Note: the PDK is modified. The flow below ran on IHP SG13G2 with a modified .lib file, in which the cells' delays, pin capacitances and power were randomly rescaled. The results are therefore not those of the original IHP SG13G2. The other PDK files (.lef, .gds, wire RC) are unchanged.

**config.mk**
```make
export PLATFORM = ihp-sg13g2
export DESIGN_NAME = ser_packet_demux
export DESIGN_NICKNAME = d
export VERILOG_FILES = /design/src/rtl/ser_packet_pkg.sv /design/src/rtl/ser_packet_demux_start_det.sv /design/src/rtl/ser_packet_demux.sv
export SDC_FILE = /design/constraint.sdc
export NUM_CORES = 1
export LEC_CHECK = 0
export ABC_AREA = 1
export BUFFER_PORTS_ARGS = -buffer_cell sg13g2_buf_2
export CELL_PAD_IN_SITES_DETAIL_PLACEMENT = 0
export CELL_PAD_IN_SITES_GLOBAL_PLACEMENT = 1
export CORE_MARGIN = 22
export CORE_UTILIZATION = 30
export CTS_BUF_LIST = sg13g2_buf_16
export DETAILED_ROUTE_END_ITERATION = 8
export LIB_FILES = /design/modified/sg13g2_stdcell_typ_1p20V_25C.lib
export PLACE_DENSITY = 0.57
export SETUP_SLACK_MARGIN = 0.2
export SLEW_MARGIN = 20
export SYNTH_ARGS = -nofsm -noshare
export SYNTH_HDL_FRONTEND = slang
export SYNTH_SLANG_ARGS = --single-unit
```
**constraint.sdc**
```tcl
create_clock -name clk -period 2.2 [get_ports clk]
set_input_delay 0.55 -clock clk [delete_from_list [all_inputs] [get_ports clk]]
set_output_delay 0.55 -clock clk [all_outputs]
set_load 0.005 [all_outputs]
```
**src/rtl/ser_packet_pkg.sv**
```systemverilog
// Shared types and defaults for the serial packet demultiplexer.
package ser_packet_pkg;

    typedef enum logic [2:0] {
        HUNT,
        ADDR,
        LEN,
        DATA,
        PARITY,
        DONE
    } state_t;

    localparam int         DEF_NUM_CH    = 4;
    localparam int         DEF_LEN_W     = 4;
    localparam int         DEF_START_LEN = 4;
    localparam logic [3:0] DEF_START_PAT = 4'b1101;

    function automatic int max_w(input int a, input int b);
        return (a > b) ? a : b;
    endfunction

endpackage

```
**src/rtl/ser_packet_demux_start_det.sv**
```systemverilog
// Start-pattern detector: shift history plus a saturating fill counter so that
// a match is only reported once START_LEN real bits have been seen.
module ser_start_det
    import ser_packet_pkg::*;
#(
    parameter int                   START_LEN = DEF_START_LEN,
    parameter logic [START_LEN-1:0] START_PAT = START_LEN'(DEF_START_PAT)
) (
    input  logic clk,
    input  logic clear_i,
    input  logic en_i,
    input  logic bit_i,
    output logic match_o
);
    localparam int FILL_W = $clog2(START_LEN + 1);

    logic [START_LEN-1:0] hist_q, hist_d;
    logic [FILL_W-1:0]    fill_q, fill_d;

    always_comb begin
        hist_d = (hist_q << 1) | START_LEN'(bit_i);
        fill_d = (fill_q == FILL_W'(START_LEN)) ? fill_q : fill_q + 1'b1;
    end

    // Match looks at the history including the bit arriving this cycle.
    assign match_o = en_i && (fill_d == FILL_W'(START_LEN)) && (hist_d == START_PAT);

    always_ff @(posedge clk) begin
        if (clear_i) begin
            hist_q <= '0;
            fill_q <= '0;
        end else if (en_i) begin
            hist_q <= hist_d;
            fill_q <= fill_d;
        end
    end

endmodule

```
**src/rtl/ser_packet_demux.sv**
```systemverilog
// Serial packet receiver: start hunt, address, length, payload steering.
// Optional trailing even-parity bit when SER_PACKET_PARITY_EN is defined.
module ser_packet_demux
    import ser_packet_pkg::*;
#(
    parameter int                   NUM_CH    = DEF_NUM_CH,
    parameter int                   ADDR_W    = $clog2(NUM_CH),
    parameter int                   LEN_W     = DEF_LEN_W,
    parameter int                   START_LEN = DEF_START_LEN,
    parameter logic [START_LEN-1:0] START_PAT = START_LEN'(DEF_START_PAT)
) (
    input  logic              clk,
    input  logic              rst,
    input  logic              serIn,
    output logic [NUM_CH-1:0] serOut,
    output logic [NUM_CH-1:0] serOutValid,
    output logic              busy,
    output logic              done,
    output logic              err
);
    localparam int CNT_W = max_w(ADDR_W, LEN_W);
`ifdef SER_PACKET_PARITY_EN
    localparam state_t POST_DATA = PARITY;
`else
    localparam state_t POST_DATA = DONE;
`endif

    state_t             state_q, state_d;
    logic [CNT_W-1:0]   cnt_q, cnt_d;
    logic [ADDR_W-1:0]  addr_q, addr_d;
    logic [LEN_W-1:0]   len_q, len_d;
    logic               match;
    logic               addr_ok;
    logic               pkt_bad;

    ser_start_det #(
        .START_LEN(START_LEN),
        .START_PAT(START_PAT)
    ) u_start_det (
        .clk     (clk),
        .clear_i (rst || (state_q == DONE)),
        .en_i    (state_q == HUNT),
        .bit_i   (serIn),
        .match_o (match)
    );

    always_comb begin
        state_d = state_q;
        cnt_d   = cnt_q;
        addr_d  = addr_q;
        len_d   = len_q;
        case (state_q)
            HUNT: begin
                if (match) begin
                    state_d = ADDR;
                    cnt_d   = CNT_W'(ADDR_W - 1);
                end
            end
            ADDR: begin
                addr_d = (addr_q << 1) | ADDR_W'(serIn);
                if (cnt_q == '0) begin
                    state_d = LEN;
                    cnt_d   = CNT_W'(LEN_W - 1);
                end else begin
                    cnt_d = cnt_q - 1'b1;
                end
            end
            LEN: begin
                len_d = (len_q << 1) | LEN_W'(serIn);
                if (cnt_q != '0) begin
                    cnt_d = cnt_q - 1'b1;
                end else if (len_d == '0) begin
                    state_d = POST_DATA;
                end else begin
                    state_d = DATA;
                    cnt_d   = CNT_W'(len_d - 1'b1);
                end
            end
            DATA: begin
                if (cnt_q == '0) state_d = POST_DATA;
                else             cnt_d   = cnt_q - 1'b1;
            end
            PARITY:  state_d = DONE;
            DONE:    state_d = HUNT;
            default: state_d = HUNT;
        endcase
    end

    always_ff @(posedge clk) begin
        if (rst) begin
            state_q <= HUNT;
            cnt_q   <= '0;
            addr_q  <= '0;
            len_q   <= '0;
        end else begin
            state_q <= state_d;
            cnt_q   <= cnt_d;
            addr_q  <= addr_d;
            len_q   <= len_d;
        end
    end

    // An out-of-range address marks the packet bad whatever its length.
    assign addr_ok = (32'(addr_q) < NUM_CH);

`ifdef SER_PACKET_PARITY_EN
    logic par_q, par_d, par_bad_q, par_bad_d;

    always_comb begin
        par_d     = par_q;
        par_bad_d = par_bad_q;
        case (state_q)
            HUNT:             begin par_d = 1'b0; par_bad_d = 1'b0; end
            ADDR, LEN, DATA:  par_d = par_q ^ serIn;
            PARITY:           par_bad_d = par_q ^ serIn;
            default:          ;
        endcase
    end

    always_ff @(posedge clk) begin
        if (rst) begin
            par_q     <= 1'b0;
            par_bad_q <= 1'b0;
        end else begin
            par_q     <= par_d;
            par_bad_q <= par_bad_d;
        end
    end

    assign pkt_bad = !addr_ok || par_bad_q;
`else
    assign pkt_bad = !addr_ok;
`endif

    for (genvar gi = 0; gi < NUM_CH; gi++) begin : g_ch
        assign serOutValid[gi] = (state_q == DATA) && (addr_q == ADDR_W'(gi));
        assign serOut[gi]      = serOutValid[gi] && serIn;
    end

    assign busy = (state_q != HUNT);
    assign done = (state_q == DONE);
    assign err  = done && pkt_bad;

endmodule

```
**ihp-sg13g2_excerpts/config.mk**
```make
# From ihp-sg13g2/config.mk (excerpt)
# A value set with ?= is a default, which the design's own settings replace.
export DONT_USE_CELLS += \
sg13g2_lgcp_1 \
sg13g2_sighold \
sg13g2_slgcp_1 \
sg13g2_dfrbp_2
export IO_PLACER_V ?= Metal2
export IO_PLACER_H ?= Metal3
export CORE_MARGIN ?= 17.5
export PLACE_DENSITY ?= 0.65
export MIN_ROUTING_LAYER    ?= Metal2
export MAX_ROUTING_LAYER    ?= Metal5
```
**ihp-sg13g2_excerpts/tech.lef**
```lef
# From ihp-sg13g2/lef/sg13g2_tech.lef (excerpt)
LAYER Metal2
  TYPE ROUTING ;
  DIRECTION VERTICAL ;
  PITCH 0.48 ;
  WIDTH 0.20 ;
END Metal2
LAYER Metal3
  TYPE ROUTING ;
  DIRECTION HORIZONTAL ;
  PITCH 0.42 ;
  WIDTH 0.20 ;
END Metal3
LAYER Metal4
  TYPE ROUTING ;
  DIRECTION VERTICAL ;
  PITCH 0.48 ;
  WIDTH 0.20 ;
END Metal4
LAYER Metal5
  TYPE ROUTING ;
  DIRECTION HORIZONTAL ;
  PITCH 0.42 ;
  WIDTH 0.20 ;
END Metal5
# From ihp-sg13g2/lef/sg13g2_stdcell.lef (excerpt)
SITE CoreSite
  CLASS CORE ;
  SIZE 0.48 BY 3.78 ;
END CoreSite
```
**ihp-sg13g2_excerpts/setRC.tcl**
```tcl
# From ihp-sg13g2/setRC.tcl (excerpt)
# Resistance in kohm and capacitance in pF, per um of wire. Final timing uses extracted values instead.
set_layer_rc -layer Metal2 -resistance 2.53519E-03 -capacitance 1.69121E-04
set_layer_rc -layer Metal3 -resistance 1.54329E-03 -capacitance 1.82832E-04
set_layer_rc -layer Metal4 -resistance 6.31424E-04 -capacitance 1.66454E-04
set_layer_rc -layer Metal5 -resistance 6.84051E-04 -capacitance 8.57431E-05
set_wire_rc -signal -resistance 2.07259E-03 -capacitance 1.73072E-04
set_wire_rc -clock -resistance 2.48603E-03 -capacitance 1.44812E-04
```
**ihp-sg13g2_excerpts/modified/cells.lib**
```liberty
/* Modified .lib (not the original IHP SG13G2 values) */
/* An excerpt, not the whole library; the values are the modified ones that the flow read. It holds,
   for a selection of cell families, the type with the most instances after synthesis of run 1. Some
   cells of the worst setup path after layout of run 1 are included. Delay tables are given for some
   arcs of that path, cut to the rows and columns near its slews and loads. Further tables are
   examples, with their first few index points only. Other cells, attributes and tables are omitted.
   */
/* /design/modified/sg13g2_stdcell_typ_1p20V_25C.lib (modified) */
library (sg13g2_stdcell_typ_1p20V_25C) {
  delay_model : table_lookup;
  capacitive_load_unit (1,pf);
  leakage_power_unit : "1pW";
  time_unit : "1ns";
  voltage_unit : "1V";
  nom_voltage : 1.2;
  power_lut_template (POWER_7x7ds1) {
    variable_1 : input_transition_time;
    variable_2 : total_output_net_capacitance;
  }
  lu_table_template (TIMING_DELAY_7x7ds1) {
    variable_1 : input_net_transition;
    variable_2 : total_output_net_capacitance;
  }
  power_lut_template (passive_POWER_7x1ds1) {
    variable_1 : input_transition_time;
  }
  cell (sg13g2_a21oi_1) {
    area : 9.072;
    cell_leakage_power : 191.177;
    pin (Y) {
      direction : "output";
      function : "!((A1*A2)+B1)";
      timing () {
        related_pin : "A1";
        timing_sense : negative_unate;
        timing_type : combinational;
        cell_rise (TIMING_DELAY_7x7ds1) {
          index_1 ("0.0186, 0.0966");
          index_2 ("0.001, 0.0234, 0.039");
          values ( \
            "0.0525394, 0.200147, 0.300984", \
            "0.0813655, 0.236501, 0.337813" \
          );
        }
      }
      internal_power () {
        related_pin : "B1";
        rise_power (POWER_7x7ds1) {
          index_1 ("0.0186, 0.0966");
          index_2 ("0.001, 0.0234, 0.039");
          values ( \
            "0.00196225, 0.00235377, 0.00231765", \
            "0.00191024, 0.00213601, 0.00217803" \
          );
        }
      }
    }
    pin (A1) {
      direction : "input";
      capacitance : 0.0029235;
    }
    pin (A2) {
      direction : "input";
      capacitance : 0.00295801;
    }
    pin (B1) {
      direction : "input";
      capacitance : 0.00279194;
    }
  }
  cell (sg13g2_and2_1) {
    area : 9.072;
    cell_leakage_power : 257.331;
    pin (X) {
      direction : "output";
      function : "(A*B)";
      timing () {
        related_pin : "B";
        timing_sense : positive_unate;
        timing_type : combinational;
        cell_rise (TIMING_DELAY_7x7ds1) {
          index_1 ("0.0966, 0.174, 0.3294");
          index_2 ("0.001, 0.0234");
          values ( \
            "0.14453, 0.243408", \
            "0.174461, 0.27504", \
            "0.217635, 0.321798" \
          );
        }
      }
    }
    pin (A) {
      direction : "input";
      capacitance : 0.00205947;
    }
    pin (B) {
      direction : "input";
      capacitance : 0.00205426;
    }
  }
  cell (sg13g2_buf_2) {
    area : 9.072;
    pin (X) {
      direction : "output";
      function : "A";
      timing () {
        related_pin : "A";
        timing_sense : positive_unate;
        timing_type : combinational;
        cell_fall (TIMING_DELAY_7x7ds1) {
          index_1 ("0.0186, 0.0966, 0.174");
          index_2 ("0.001, 0.0468, 0.078");
          values ( \
            "0.0818039, 0.164241, 0.211326", \
            "0.13042, 0.2146, 0.261798", \
            "0.162384, 0.249115, 0.296519" \
          );
        }
      }
    }
    pin (A) {
      direction : "input";
      capacitance : 0.00251449;
    }
  }
  cell (sg13g2_buf_8) {
    area : 23.5872;
    cell_leakage_power : 1260.7;
    pin (X) {
      direction : "output";
      function : "A";
    }
    pin (A) {
      direction : "input";
      capacitance : 0.00822315;
    }
  }
  cell (sg13g2_dfrbpq_1) {
    area : 48.9888;
    cell_leakage_power : 699.407;
    pin (Q) {
      direction : "output";
      function : "IQ";
    }
    pin (CLK) {
      direction : "input";
      capacitance : 0.00213265;
      internal_power () {
        rise_power (passive_POWER_7x1ds1) {
          index_1 ("0.0186, 0.0966");
          values ( \
            "0.00673855, 0.0065029" \
          );
        }
      }
    }
    pin (D) {
      direction : "input";
      capacitance : 0.00109311;
    }
    pin (RESET_B) {
      direction : "input";
      capacitance : 0.00391673;
    }
    ff (IQ,IQN) {
      clear : "RESET_B'";
      clocked_on : "CLK";
      next_state : "D";
    }
  }
  cell (sg13g2_dfrbpq_2) {
    area : 50.8032;
    pin (Q) {
      direction : "output";
      function : "IQ";
      timing () {
        related_pin : "CLK";
        timing_sense : non_unate;
        timing_type : rising_edge;
        cell_fall (TIMING_DELAY_7x7ds1) {
          index_1 ("0.0186, 0.0966, 0.174");
          index_2 ("0.001, 0.0468");
          values ( \
            "0.230178, 0.316253", \
            "0.282035, 0.36801", \
            "0.316969, 0.402938" \
          );
        }
      }
    }
    pin (CLK) {
      direction : "input";
      capacitance : 0.00213988;
    }
    pin (D) {
      direction : "input";
      capacitance : 0.00109593;
    }
    pin (RESET_B) {
      direction : "input";
      capacitance : 0.00395065;
    }
    ff (IQ,IQN) {
      clear : "RESET_B'";
      clocked_on : "CLK";
      next_state : "D";
    }
  }
  cell (sg13g2_inv_1) {
    area : 5.4432;
    cell_leakage_power : 100.805;
    pin (Y) {
      direction : "output";
      function : "!(A)";
      internal_power () {
        related_pin : "A";
        rise_power (POWER_7x7ds1) {
          index_1 ("0.0186, 0.0966");
          index_2 ("0.001, 0.0234, 0.039");
          values ( \
            "0.00101731, 0.0013082, 0.0013042", \
            "0.00101701, 0.00114627, 0.00119763" \
          );
        }
      }
    }
    pin (A) {
      direction : "input";
      capacitance : 0.00309685;
    }
  }
  cell (sg13g2_inv_4) {
    area : 10.8864;
    pin (Y) {
      direction : "output";
      function : "!(A)";
      timing () {
        related_pin : "A";
        timing_sense : negative_unate;
        timing_type : combinational;
        cell_rise (TIMING_DELAY_7x7ds1) {
          index_1 ("0.0186, 0.0966, 0.174");
          index_2 ("0.001, 0.0936, 0.156");
          values ( \
            "0.0195507, 0.0987592, 0.149545", \
            "0.0363472, 0.148384, 0.201135", \
            "0.044426, 0.187598, 0.246689" \
          );
        }
      }
    }
    pin (A) {
      direction : "input";
      capacitance : 0.0121188;
    }
  }
  cell (sg13g2_nand2_1) {
    area : 7.2576;
    cell_leakage_power : 201.489;
    pin (Y) {
      direction : "output";
      function : "!(A*B)";
    }
    pin (A) {
      direction : "input";
      capacitance : 0.00245304;
    }
    pin (B) {
      direction : "input";
      capacitance : 0.0025314;
    }
  }
  cell (sg13g2_nand3_1) {
    area : 9.072;
    pin (Y) {
      direction : "output";
      function : "!(A*B*C)";
      timing () {
        related_pin : "C";
        timing_sense : negative_unate;
        timing_type : combinational;
        cell_fall (TIMING_DELAY_7x7ds1) {
          index_1 ("0.0186, 0.0966");
          index_2 ("0.001, 0.0234");
          values ( \
            "0.100014, 0.336898", \
            "0.145063, 0.391585" \
          );
        }
      }
    }
    pin (A) {
      direction : "input";
      capacitance : 0.0024478;
    }
    pin (B) {
      direction : "input";
      capacitance : 0.00255807;
    }
    pin (C) {
      direction : "input";
      capacitance : 0.00253229;
    }
  }
  cell (sg13g2_nor2_1) {
    area : 7.2576;
    cell_leakage_power : 108.63;
    pin (Y) {
      direction : "output";
      function : "!(A+B)";
    }
    pin (A) {
      direction : "input";
      capacitance : 0.00243254;
    }
    pin (B) {
      direction : "input";
      capacitance : 0.00233525;
    }
  }
  cell (sg13g2_nor3_2) {
    area : 16.3296;
    pin (Y) {
      direction : "output";
      function : "!(A+B+C)";
      timing () {
        related_pin : "B";
        timing_sense : negative_unate;
        timing_type : combinational;
        cell_rise (TIMING_DELAY_7x7ds1) {
          index_1 ("0.0186, 0.0966, 0.174");
          index_2 ("0.001, 0.0468");
          values ( \
            "0.128748, 0.536096", \
            "0.177595, 0.593991", \
            "0.206572, 0.646103" \
          );
        }
      }
    }
    pin (A) {
      direction : "input";
      capacitance : 0.00460775;
    }
    pin (B) {
      direction : "input";
      capacitance : 0.00460144;
    }
    pin (C) {
      direction : "input";
      capacitance : 0.00445748;
    }
  }
  cell (sg13g2_tiehi) {
    area : 7.2576;
    cell_leakage_power : 101.035;
    pin (L_HI) {
      direction : "output";
      function : "1";
    }
  }
  cell (sg13g2_xnor2_1) {
    area : 14.5152;
    cell_leakage_power : 383.691;
    pin (Y) {
      direction : "output";
      function : "!(A^B)";
      timing () {
        related_pin : "A";
        timing_sense : non_unate;
        timing_type : combinational;
        cell_rise (TIMING_DELAY_7x7ds1) {
          index_1 ("0.0186, 0.0966");
          index_2 ("0.001, 0.0234");
          values ( \
            "0.0788743, 0.270302", \
            "0.11881, 0.316945" \
          );
        }
      }
    }
    pin (A) {
      direction : "input";
      capacitance : 0.00444121;
    }
    pin (B) {
      direction : "input";
      capacitance : 0.00401976;
    }
  }
}
```
Results with the modified .lib:
Cells and area after synthesis of run 1, for the excerpt's cell types
{"cell": "a21oi_1", "count": 34, "area_um2": 308.4}
{"cell": "inv_1", "count": 31, "area_um2": 168.7}
{"cell": "nor2_1", "count": 20, "area_um2": 145.2}
{"cell": "dfrbpq_1", "count": 18, "area_um2": 881.8}
{"cell": "nand2_1", "count": 14, "area_um2": 101.6}
{"cell": "and2_1", "count": 6, "area_um2": 54.4}
{"cell": "nand3_1", "count": 5, "area_um2": 45.4}
{"cell": "xnor2_1", "count": 2, "area_um2": 29.0}
{"cell": "inv_4", "count": 2, "area_um2": 21.8}
{"cell": "buf_8", "count": 1, "area_um2": 23.6}
{"cell": "buf_2", "count": 1, "area_um2": 9.1}
{"cell": "tiehi", "count": 1, "area_um2": 7.3}
{"cell": "types not in the excerpt (14)", "count": 28, "area_um2": 293.9}
{"cell": "all cells", "count": 163, "area_um2": 2090.1}

Worst setup path after layout of run 1, arc by arc
Loads are pin plus wire capacitance. Wire resistance can move a delay away from a plain table lookup.
{"block": "layout_launch", "path_type": "register -> output", "launch_clk_at_ns": 0.1814}
{"cell": "dfrbpq_2", "pins": "CLK to Q", "edge_in_out": "rise to fall", "wire_delay_in_ns": 0.0000, "input_slew_ns": 0.0271, "fanout": 5, "load_pF": 0.0264, "arc_delay_ns": 0.2834, "out_arrival_ns": 0.4649}
{"cell": "inv_4", "pins": "A to Y", "edge_in_out": "fall to rise", "wire_delay_in_ns": 0.0003, "input_slew_ns": 0.0730, "fanout": 3, "load_pF": 0.0135, "arc_delay_ns": 0.0450, "out_arrival_ns": 0.5101}
{"cell": "nand3_1", "pins": "C to Y", "edge_in_out": "rise to fall", "wire_delay_in_ns": 0.0001, "input_slew_ns": 0.0352, "fanout": 1, "load_pF": 0.0034, "arc_delay_ns": 0.1352, "out_arrival_ns": 0.6454}
{"cell": "buf_2", "pins": "A to X", "edge_in_out": "fall to fall", "wire_delay_in_ns": 0.0000, "input_slew_ns": 0.1052, "fanout": 5, "load_pF": 0.0260, "arc_delay_ns": 0.1798, "out_arrival_ns": 0.8252}
{"cell": "nor3_2", "pins": "B to Y", "edge_in_out": "fall to rise", "wire_delay_in_ns": 0.0004, "input_slew_ns": 0.0714, "fanout": 2, "load_pF": 0.0065, "arc_delay_ns": 0.2112, "out_arrival_ns": 1.0368}
{"cell": "and2_1", "pins": "B to X", "edge_in_out": "rise to rise", "wire_delay_in_ns": 0.0001, "input_slew_ns": 0.1671, "fanout": 1, "load_pF": 0.0033, "arc_delay_ns": 0.1819, "out_arrival_ns": 1.2188}
{"cell": "buf_2", "pins": "A to X", "edge_in_out": "rise to rise", "wire_delay_in_ns": 0.0000, "input_slew_ns": 0.0440, "fanout": 1, "load_pF": 0.0078, "arc_delay_ns": 0.1054, "out_arrival_ns": 1.3242}
{"block": "layout_path_end", "arrival_time_ns": 1.3243, "required_ns": 1.6500, "path_slack_ns": 0.3257}

Results with the modified .lib:
==> metrics.txt, run 1 <==
initial core utilization 31.7%; Setup CP Type reg2out; skew final 0.000844 ns; # diodes 0; Max Slew Vio Count 0; H-tree levels 2; Period minus WS final 1.87 ns; non-filler cells, final 208; CTS Buf Count 5; max-fanout violation count 0; multiplexer share of the synthesized area 0%; pwr dens 350 mW/mm²; Clock Latency Late Sink 0.18 ns; most used cell along the critical path buf_2; Core ar. 0.00659 mm²; die area 0.0162 mm²; Fillers 430; Simple-Gate Fraction of Synth Area 27.2%; sequential fraction of the synthesis area 42.2%; Post-Route WL 3850 µm; setup violators final 0; Ys Warns 1; placed cell area 0.00230 mm²; Die W 127 µm; DRT Pass-1 Iters 4; fraction of layout cells with a size suffix above 1 19.2%; worst r2r path cells 7; Worst-path clk slew 0.03 ns; startpoint class of the critical path flop; CP Data Required Time 1.65 ns; placed insts 192; Worst setup EP type output port; synthesized cell area 0.00209 mm²; Tightest Pin Transition 0.323 ns; DRC 0; cell count after synthesis 163; largest net degree at the start of global routing 9; HP Class reg2reg; Crit path largest cell delay 0.28 ns; area leader, netlist dfrbpq_1; Slew HR 87.1%; largest family of logic cells by synthesized area simple AND/OR/NAND/NOR gates; Critical Path, Cell by Cell inv_4 > nand3_1 > buf_2 > nor3_2 > and2_1 > buf_2; post-synthesis cell type count 26; HPWL Detailed 3080 µm; status finished, final reports clean; GR Overflow Total 0; clk sinks 18; most common cell after layout, fill and taps aside a21oi_1; hold path depth 2; worst-path fanout max 5; RSZ-0062 raised after global routing true; Synth Register Bits 18; number of I/O port buffers 12; Max-cap violations 0; Pleak 448 nW; Global Route Usage Sum 3.43%; Wirelength per Cell 18.5 µm; XOR/XNOR Fraction of Synth Area 2.08%; clock root buffer buf_16; Final Wtd Congestion 0.520; Sum Neg Setup Slack 0 ns; total power 0.925 mW; CTS max path bufs 2; Max Freq 534 MHz; final instance area 0.00264 mm²; hold buffer count at CTS 0; Die Y-Extent 127 µm; Routed Antenna Nets 0; DR vias 1,051; vias in the first global route 1,064; global-route wire length before repair 6150 µm; I/O pin cnt 14; CP max stage cell dfrbpq_2; initial antenna violation count 0; fin util 40.1%; synth top area cells dfrbpq_1, a21oi_1, inv_1; final hold violation count 0; Syn-to-layout area delta 26.5%; CTS tree built; row cnt 21; Avg Vias per Cell 5.05; n_taps 0; Initial DRC Count 36; Final #Nets 211; Syn Area/Cell 12.8 µm²; crit path DAT 1.32 ns; period utilization 85.2%; Synth top area share 42.2%; worst vdd ir 1.58 mV; Compound-Gate Fraction of Synth Area 16.5%; most frequent cells in the layout a21oi_1, inv_1, nor2_1, tiehi, dfrbpq_1
## state kept, by name (all words and copies together), names as in the netlist
signal	cells
u_start_det.fill_q	3
u_start_det.hist_q	3
cnt_q	4
addr_q	2
state_q	3
len_q	3
## power by group
group / switching (mW) / total (mW) / internal, mW
clock network: 0.106 / 0.310 / 0.203
logic: 0.186 / 0.261 / 0.0750
registers: 0.0317 / 0.355 / 0.323
total: 0.324 / 0.925 / 0.601
## area by class of cell
cell class | count | area [µm²] | area share, %
repair buffers | 24 | 198 | 7.48
tie cells | 19 | 138 | 5.22
multi-input cells | 106 | 985 | 37.3
flip-flops and latches | 18 | 887 | 33.6
inverters | 34 | 198 | 7.48
clock inverters | 2 | 10.9 | 0.412
clock buffers | 5 | 227 | 8.58
## repair_timing
| action | in CTS | in global routing |
|---|---|---|
| hold endpoints to repair | 0 | 0 |
| setup buffers | 2 | 7 |
| pin swaps | 1 | 3 |
| gates resized for setup | 1 | 6 |
| endpoints found under the setup margin | 8 | 6 |
## worst max-delay path, delay by kind of cell (launching register included)
family	cells	cell delay, ns
DFF	1	0.28
and+or+nand+nor	3	0.53
buffers and inverters	3	0.33
## cells by family (layout without fill, tap and decap cells)
group                     after synthesis  count (layout)
AOI/OAI and AO/OA                      37              37
xor gates and xnor gates                3               3
buffers and inverters                  37              65
DFF                                    18              18
other                                   2              19
and+or+nand+nor                        66              66
## per-stage QoR
step,setup WS (ns),hold slack (ns)
detailed placement,0.0599,0.418
finish,0.326,0.430
global route,0.180,0.460
CTS,0.161,0.431
global placement,0.134,0.426
floorplan,0.513,0.369
## per-layer routing
| layer | vias up | track usage [%] | wire length, µm |
|---|---|---|---|
| Metal4 | 0 | 0 | 18 |
| Metal2 | 452 | 7.70 | 1980 |
| Metal5 | - | 0 | 0 |
| Metal1 | 597 | - | - |
| Metal3 | 2 | 6.17 | 1850 |
## cell usage after synthesis
cell type	n
dfrbpq_1	18
nand2b_1	1
nor2_1	20
nand2_1	14
a21oi_1	34
a22oi_1	2
inv_4	2
buf_1	1
nand4_1	1
nor3_1	6
inv_2	1
xnor2_1	2
nor2b_2	1
inv_1	31
nor2_2	6
and2_1	6
tielo	1
a21oi_2	1
and3_1	1
nand2_2	4
tiehi	1
nand3_1	5
xor2_1	1
nand3b_1	1
buf_8	1
buf_2	1
## final timing paths
check | from | endpoint | slack (ns)
min reg2reg | len_q[2]$_SDFFE_PP0P_ | len_q[2]$_SDFFE_PP0P_ | 0.43
min | len_q[2]$_SDFFE_PP0P_ | len_q[2]$_SDFFE_PP0P_ | 0.43
max | state_q[2]$_SDFFE_PP0P_ | serOut[3] | 0.33
max reg2reg | cnt_q[0]$_SDFFE_PP0P_ | cnt_q[2]$_SDFFE_PP0P_ | 0.46
Power figures use the tool's default switching activity.
==> run 2, diff against run 1 <==
==> constraint.sdc (replaced) <==
create_clock -name clk -period 2.4 [get_ports clk]
set_input_delay 0.6 -clock clk [delete_from_list [all_inputs] [get_ports clk]]
set_output_delay 0.6 -clock clk [all_outputs]
set_load 0.005 [all_outputs]
Results with the modified .lib:
==> metrics.txt, run 2 (synthesis results as in run 1) <==
Die Y-Extent 127 µm (unchanged); worst-path fanout max 6 (was 5); fin util 39.3% (was 40.1%); min-delay src len_q[2]$_SDFFE_PP0P_ (unchanged); GR Overflow Total 0 (unchanged); Sw Pwr 0.294 mW (was 0.324 mW); max-fanout violation count 0 (unchanged); Crit Reg-Reg Startpoint state_q[0]$_SDFFE_PP0P_ (was cnt_q[0]$_SDFFE_PP0P_); CP Data Required Time 1.80 ns (was 1.65 ns); Hold Path Sink len_q[2]$_SDFFE_PP0P_ (unchanged); global-route wire length before repair 6060 µm (was 6150 µm); vias in the first global route 1,036 (was 1,064); Final #Nets 204 (was 211); largest net degree at the start of global routing 8 (was 9); Max-cap violations 0 (unchanged); register name with the most flops cnt_q (unchanged); period utilization 84.7%; final hold violation count 0 (unchanged); Die W 127 µm (unchanged); total power 0.839 mW (was 0.925 mW); die area 0.0162 mm² (unchanged); Routed Antenna Nets 0 (unchanged); setup violators final 0 (unchanged); clk sinks 18 (unchanged); # diodes 0 (unchanged); pwr dens 324 mW/mm² (was 350 mW/mm²); switching share of power 35.0% (about the same); DR vias 1,008 (was 1,051); hold buffer count at CTS 0 (unchanged); Max Slew Vio Count 0 (unchanged); initial antenna violation count 0 (unchanged); DRT Pass-1 Iters 4 (unchanged); Avg Vias per Cell 5.01 (was 5.05); startpoint class of the critical path flop (unchanged); multi-input logic area 985 µm² (unchanged); Initial DRC Count 58 (was 36); crit path DAT 1.43 ns (was 1.32 ns); Syn-to-layout area delta 23.8% (was 26.5%); Worst-path clk slew 0.03 ns (about the same); hold path depth 2 (unchanged); Fillers 454 (was 430); max reg flops 4 (unchanged); Metal4 WL 44 µm (was 18 µm); Setup CP Type reg2out (unchanged); Worst setup EP type output port (unchanged); placed cell area 0.00230 mm² (unchanged); clock power share 33.7% (was 33.5%); HPWL Detailed 3100 µm (was 3080 µm); Slew HR 87.1% (about the same); skew final 0.00101 ns (was 0.000844 ns); Wirelength per Cell 18.9 µm (was 18.5 µm); Final Wtd Congestion 0.519 (was 0.520); sequential share of power 39.2% (was 38.4%); DRC 0 (unchanged); initial core utilization 31.7% (unchanged); CTS Buf Count 5 (unchanged); Storage cell area 882 µm² (was 887 µm²); status finished, final reports clean (unchanged); CTS max path bufs 2 (unchanged); Comb pwr share 27.1% (was 28.2%); n_taps 0 (unchanged); Post-Route WL 3790 µm (was 3850 µm); endpoint of the worst register-to-register path u_start_det.fill_q[2]$_SDFFE_PP0P_ (was cnt_q[2]$_SDFFE_PP0P_); Clock Latency Late Sink 0.18 ns (about the same); Core ar. 0.00659 mm² (unchanged); Max Freq 492 MHz; most frequent cells in the layout a21oi_1, inv_1, nor2_1, dfrbpq_1, tiehi (was a21oi_1, inv_1, nor2_1, tiehi, dfrbpq_1); worst r2r path cells 7 (unchanged); Period minus WS final 2.03 ns; HP Class reg2reg (unchanged); number of I/O port buffers 12 (unchanged); clock root buffer buf_16 (unchanged); fraction of layout cells with a size suffix above 1 18.4% (was 19.2%); most common cell after layout, fill and taps aside a21oi_1 (unchanged); Reg2Reg Setup Slack 0.68 ns (was 0.46 ns); Tightest Pin Transition 0.323 ns (about the same); row cnt 21 (unchanged); Global Route Usage Sum 3.44% (was 3.43%); Metal2 Wirelength 1990 µm (was 1980 µm); Pleak 444 nW (was 448 nW); final instance area 0.00259 mm² (was 0.00264 mm²); I/O pin cnt 14 (unchanged); Pint 0.545 mW (was 0.601 mW); Sum Neg Setup Slack 0 ns (unchanged); H-tree levels 2 (unchanged); RSZ-0062 raised after global routing false (was true); CTS tree built (unchanged); worst vdd ir 1.84 mV (was 1.58 mV); DR WL Metal3 1760 µm (was 1850 µm)
[run 2: through the flow]
step / hold WS, ns / worst slack (ns) / instances
after floorplan: 0.369 / 0.663 / 180
after global placement: 0.423 / 0.301 / 192
after detailed placement: 0.426 / 0.248 / 192
after CTS: 0.440 / 0.315 / 201
after global routing: 0.474 / 0.262 / 201
final: 0.436 / 0.368 / 201
[run 2: worst max-delay path by stage]
stage	start	endpoint
after detailed placement	state_q[0]$_SDFFE_PP0P_	serOut[1]
after global placement	state_q[0]$_SDFFE_PP0P_	serOut[1]
final	state_q[1]$_SDFFE_PP0P_	serOut[2]
after floorplan	state_q[0]$_SDFFE_PP0P_	serOut[0]
after CTS	state_q[1]$_SDFFE_PP0P_	serOut[1]
after global routing	state_q[1]$_SDFFE_PP0P_	serOut[2]
[run 2: per-layer routing]
layer   track usage [%]  share of wire (%)
Metal4                0                1.2
Metal3             5.73                 46
Metal5                0                  0
Metal2             8.35                 52
[run 2: final cells by class]
type                            count  area share (%)
Inverter                           34            7.64
Multi-Input combinational cell    106            38.1
Tie cell                           19            5.33
Sequential cell                    18            34.1
Clock buffer                        5            8.77
Clock inverter                      2           0.421
Timing Repair Buffer               17            5.68
[run 2: repair_timing]
action,4_1_cts,5_1_grt
endpoints found under the hold margin,0,0
pin swaps,1,0
endpoints found under the setup margin,8,4
gates resized for setup,0,4
setup buffers,2,0
gates cloned,0,0
[run 2: critical path, cell delays in order (launching register included)]
cell and delay (ns):
dfrbpq_1 0.34, nand3_1 0.21, buf_2 0.20, nor3_2 0.21
and2_1 0.19, buf_2 0.11
[run 2: power groups by stage]
| stage | Clock, mW | Combinational [mW] | Sequential [mW] |
|---|---|---|---|
| 2_1_floorplan | 0 | 0.173 | 0.322 |
| 3_3_place_gp | 0 | 0.231 | 0.330 |
| 3_5_place_dp | 0 | 0.230 | 0.332 |
| 4_1_cts | 0.291 | 0.231 | 0.329 |
| 5_1_grt | 0.302 | 0.267 | 0.336 |
| 6_report | 0.283 | 0.228 | 0.329 |
==> run 3, diff against run 2 <==
==> constraint.sdc (replaced) <==
create_clock -name clk -period 1.95 [get_ports clk]
set_input_delay 0.4875 -clock clk [delete_from_list [all_inputs] [get_ports clk]]
set_output_delay 0.4875 -clock clk [all_outputs]
set_load 0.005 [all_outputs]
Results with the modified .lib:
==> metrics.txt, run 3 (synthesis results as in run 1) <==
Pint 0.695 mW (was 0.545 mW); Final #Nets 221 (was 204); fin util 41.5% (was 39.3%); Tightest Pin Transition 0.244 ns (was 0.323 ns); DRC 0 (unchanged); clock power share 32.5% (was 33.7%); Wirelength per Cell 18.1 µm (was 18.9 µm); placed cell area 0.00235 mm² (was 0.00230 mm²); crit path DAT 1.29 ns (was 1.43 ns); Clock Latency Late Sink 0.18 ns (about the same); setup violators final 0 (unchanged); CP Data Required Time 1.46 ns (was 1.80 ns); Die Y-Extent 127 µm (unchanged); Syn-to-layout area delta 30.8% (was 23.8%); switching share of power 35.5% (was 35.0%); Max-cap violations 0 (unchanged); n_taps 0 (unchanged); Post-Route WL 3950 µm (was 3790 µm); register name with the most flops cnt_q (unchanged); Routed Antenna Nets 0 (unchanged); Core ar. 0.00659 mm² (unchanged); final hold violation count 0 (unchanged); max-fanout violation count 0 (unchanged); CTS Buf Count 5 (unchanged); RSZ-0062 raised after global routing true (was false); Die W 127 µm (unchanged); Max Slew Vio Count 0 (unchanged); clk sinks 18 (unchanged); fraction of layout cells with a size suffix above 1 20.6% (was 18.4%); hold buffer count at CTS 0 (unchanged); Sw Pwr 0.383 mW (was 0.294 mW); HP Class reg2reg (unchanged); Worst-path clk slew 0.03 ns (about the same); Avg Vias per Cell 5.13 (was 5.01); Setup CP Type reg2out (unchanged); DR vias 1,119 (was 1,008); Metal4 WL 59 µm (was 44 µm); die area 0.0162 mm² (unchanged); Global Route Usage Sum 3.63% (was 3.44%); CTS max path bufs 2 (unchanged); H-tree levels 2 (unchanged); DRT Pass-1 Iters 4 (unchanged); largest net degree at the start of global routing 7 (was 8); Final Wtd Congestion 0.530 (was 0.519); sequential share of power 36.6% (was 39.2%); HPWL Detailed 3040 µm (was 3100 µm); clock root buffer buf_16 (unchanged); status finished, final reports clean (unchanged); most frequent cells in the layout inv_1, a21oi_1, buf_1, nor2_1, tiehi (was a21oi_1, inv_1, nor2_1, dfrbpq_1, tiehi); global-route wire length before repair 6540 µm (was 6060 µm); final instance area 0.00273 mm² (was 0.00259 mm²); vias in the first global route 1,144 (was 1,036); worst vdd ir 2.64 mV (was 1.84 mV); Pleak 436 nW (was 444 nW); DR WL Metal3 1880 µm (was 1760 µm); row cnt 21 (unchanged); max reg flops 4 (unchanged); CTS tree built (unchanged); # diodes 0 (unchanged); skew final 0.00134 ns (was 0.00101 ns); GR Overflow Total 0 (unchanged); initial core utilization 31.7% (unchanged); Worst setup EP type output port (unchanged); startpoint class of the critical path flop (unchanged); Slew HR 90.3% (was 87.1%); worst-path fanout max 4 (was 6); Period minus WS final 1.78 ns; I/O pin cnt 14 (unchanged); Metal2 Wirelength 2010 µm (was 1990 µm); number of I/O port buffers 12 (unchanged); pwr dens 394 mW/mm² (was 324 mW/mm²); period utilization 91.2%; total power 1.08 mW (was 0.839 mW); Top Metal Used Metal4 (unchanged); Initial DRC Count 40 (was 58); Max Freq 563 MHz; initial antenna violation count 0 (unchanged); Comb pwr share 30.9% (was 27.1%)
[run 3: cell count changes in the layout (fill, tap and decap cells not counted)]
cell	change
buf_1	+16
dfrbpq_1	-3
dfrbpq_2	+3
nor2_1	-2
nor2_2	+2
a21oi_1	-1
a21oi_2	+1
buf_2	+1
nand2_1	-1
nand2_2	+1
[run 3: power groups by stage]
stage	Sequential [mW]	Combinational, mW	Clock (mW)
final	0.395	0.333	0.350
after global routing	0.401	0.392	0.374
after CTS	0.395	0.308	0.360
after detailed placement	0.406	0.292	0
after global placement	0.406	0.295	0
after floorplan	0.396	0.213	0
[run 3: what timing repair did]
action                                  4_1_cts  5_1_grt
endpoints found under the setup margin        8       16
pin swaps                                     2        7
hold endpoints to repair                      0        0
setup buffers                                 7        6
resized for setup                             7        4
[run 3: layer usage]
layer / vias up / track usage [%]
Metal5: - / 0
Metal4: 0 / 0
Metal3: 20 / 6.15
Metal2: 481 / 8.67
Metal1: 618 / -
[run 3: critical path, stage by stage (launching register included)]
cell and delay (ns):
dfrbpq_2 0.27, inv_4 0.03, nand3_1 0.14, buf_2 0.19, nor3_2 0.20, and2_1 0.18, buf_2 0.11
[run 3: cell type report]
class / instances / area, µm²
Multi-Input combinational cell: 106 / 1000
Timing Repair Buffer: 34 / 272
Tie cell: 19 / 138
Sequential cell: 18 / 887
Clock buffer: 5 / 227
Inverter: 34 / 198
Fill cell: 430 / 3860
Clock inverter: 2 / 10.9
[run 3: path summary, 6_finish.rpt]
check	start	to	slack [ns]	cells past startpoint
setup / recovery	state_q[2]$_SDFFE_PP0P_	serOut[0]	0.17	6
hold / removal	len_q[2]$_SDFFE_PP0P_	len_q[2]$_SDFFE_PP0P_	0.42	2
setup reg to reg	state_q[1]$_SDFFE_PP0P_	cnt_q[2]$_SDFFE_PP0P_	0.28	9
hold reg to reg	len_q[2]$_SDFFE_PP0P_	len_q[2]$_SDFFE_PP0P_	0.42	2
[run 3: stage by stage]
stage	hold WS, ns	TNS (ns)	cells	setup slack [ns]
floorplan	0.369	0	180	0.325
global placement	0.404	-0.219	198	-0.0645
detailed placement	0.411	-0.235	198	-0.0841
CTS	0.427	0	212	0.122
global route	0.468	0	218	0.0751
finish	0.421	0	218	0.172
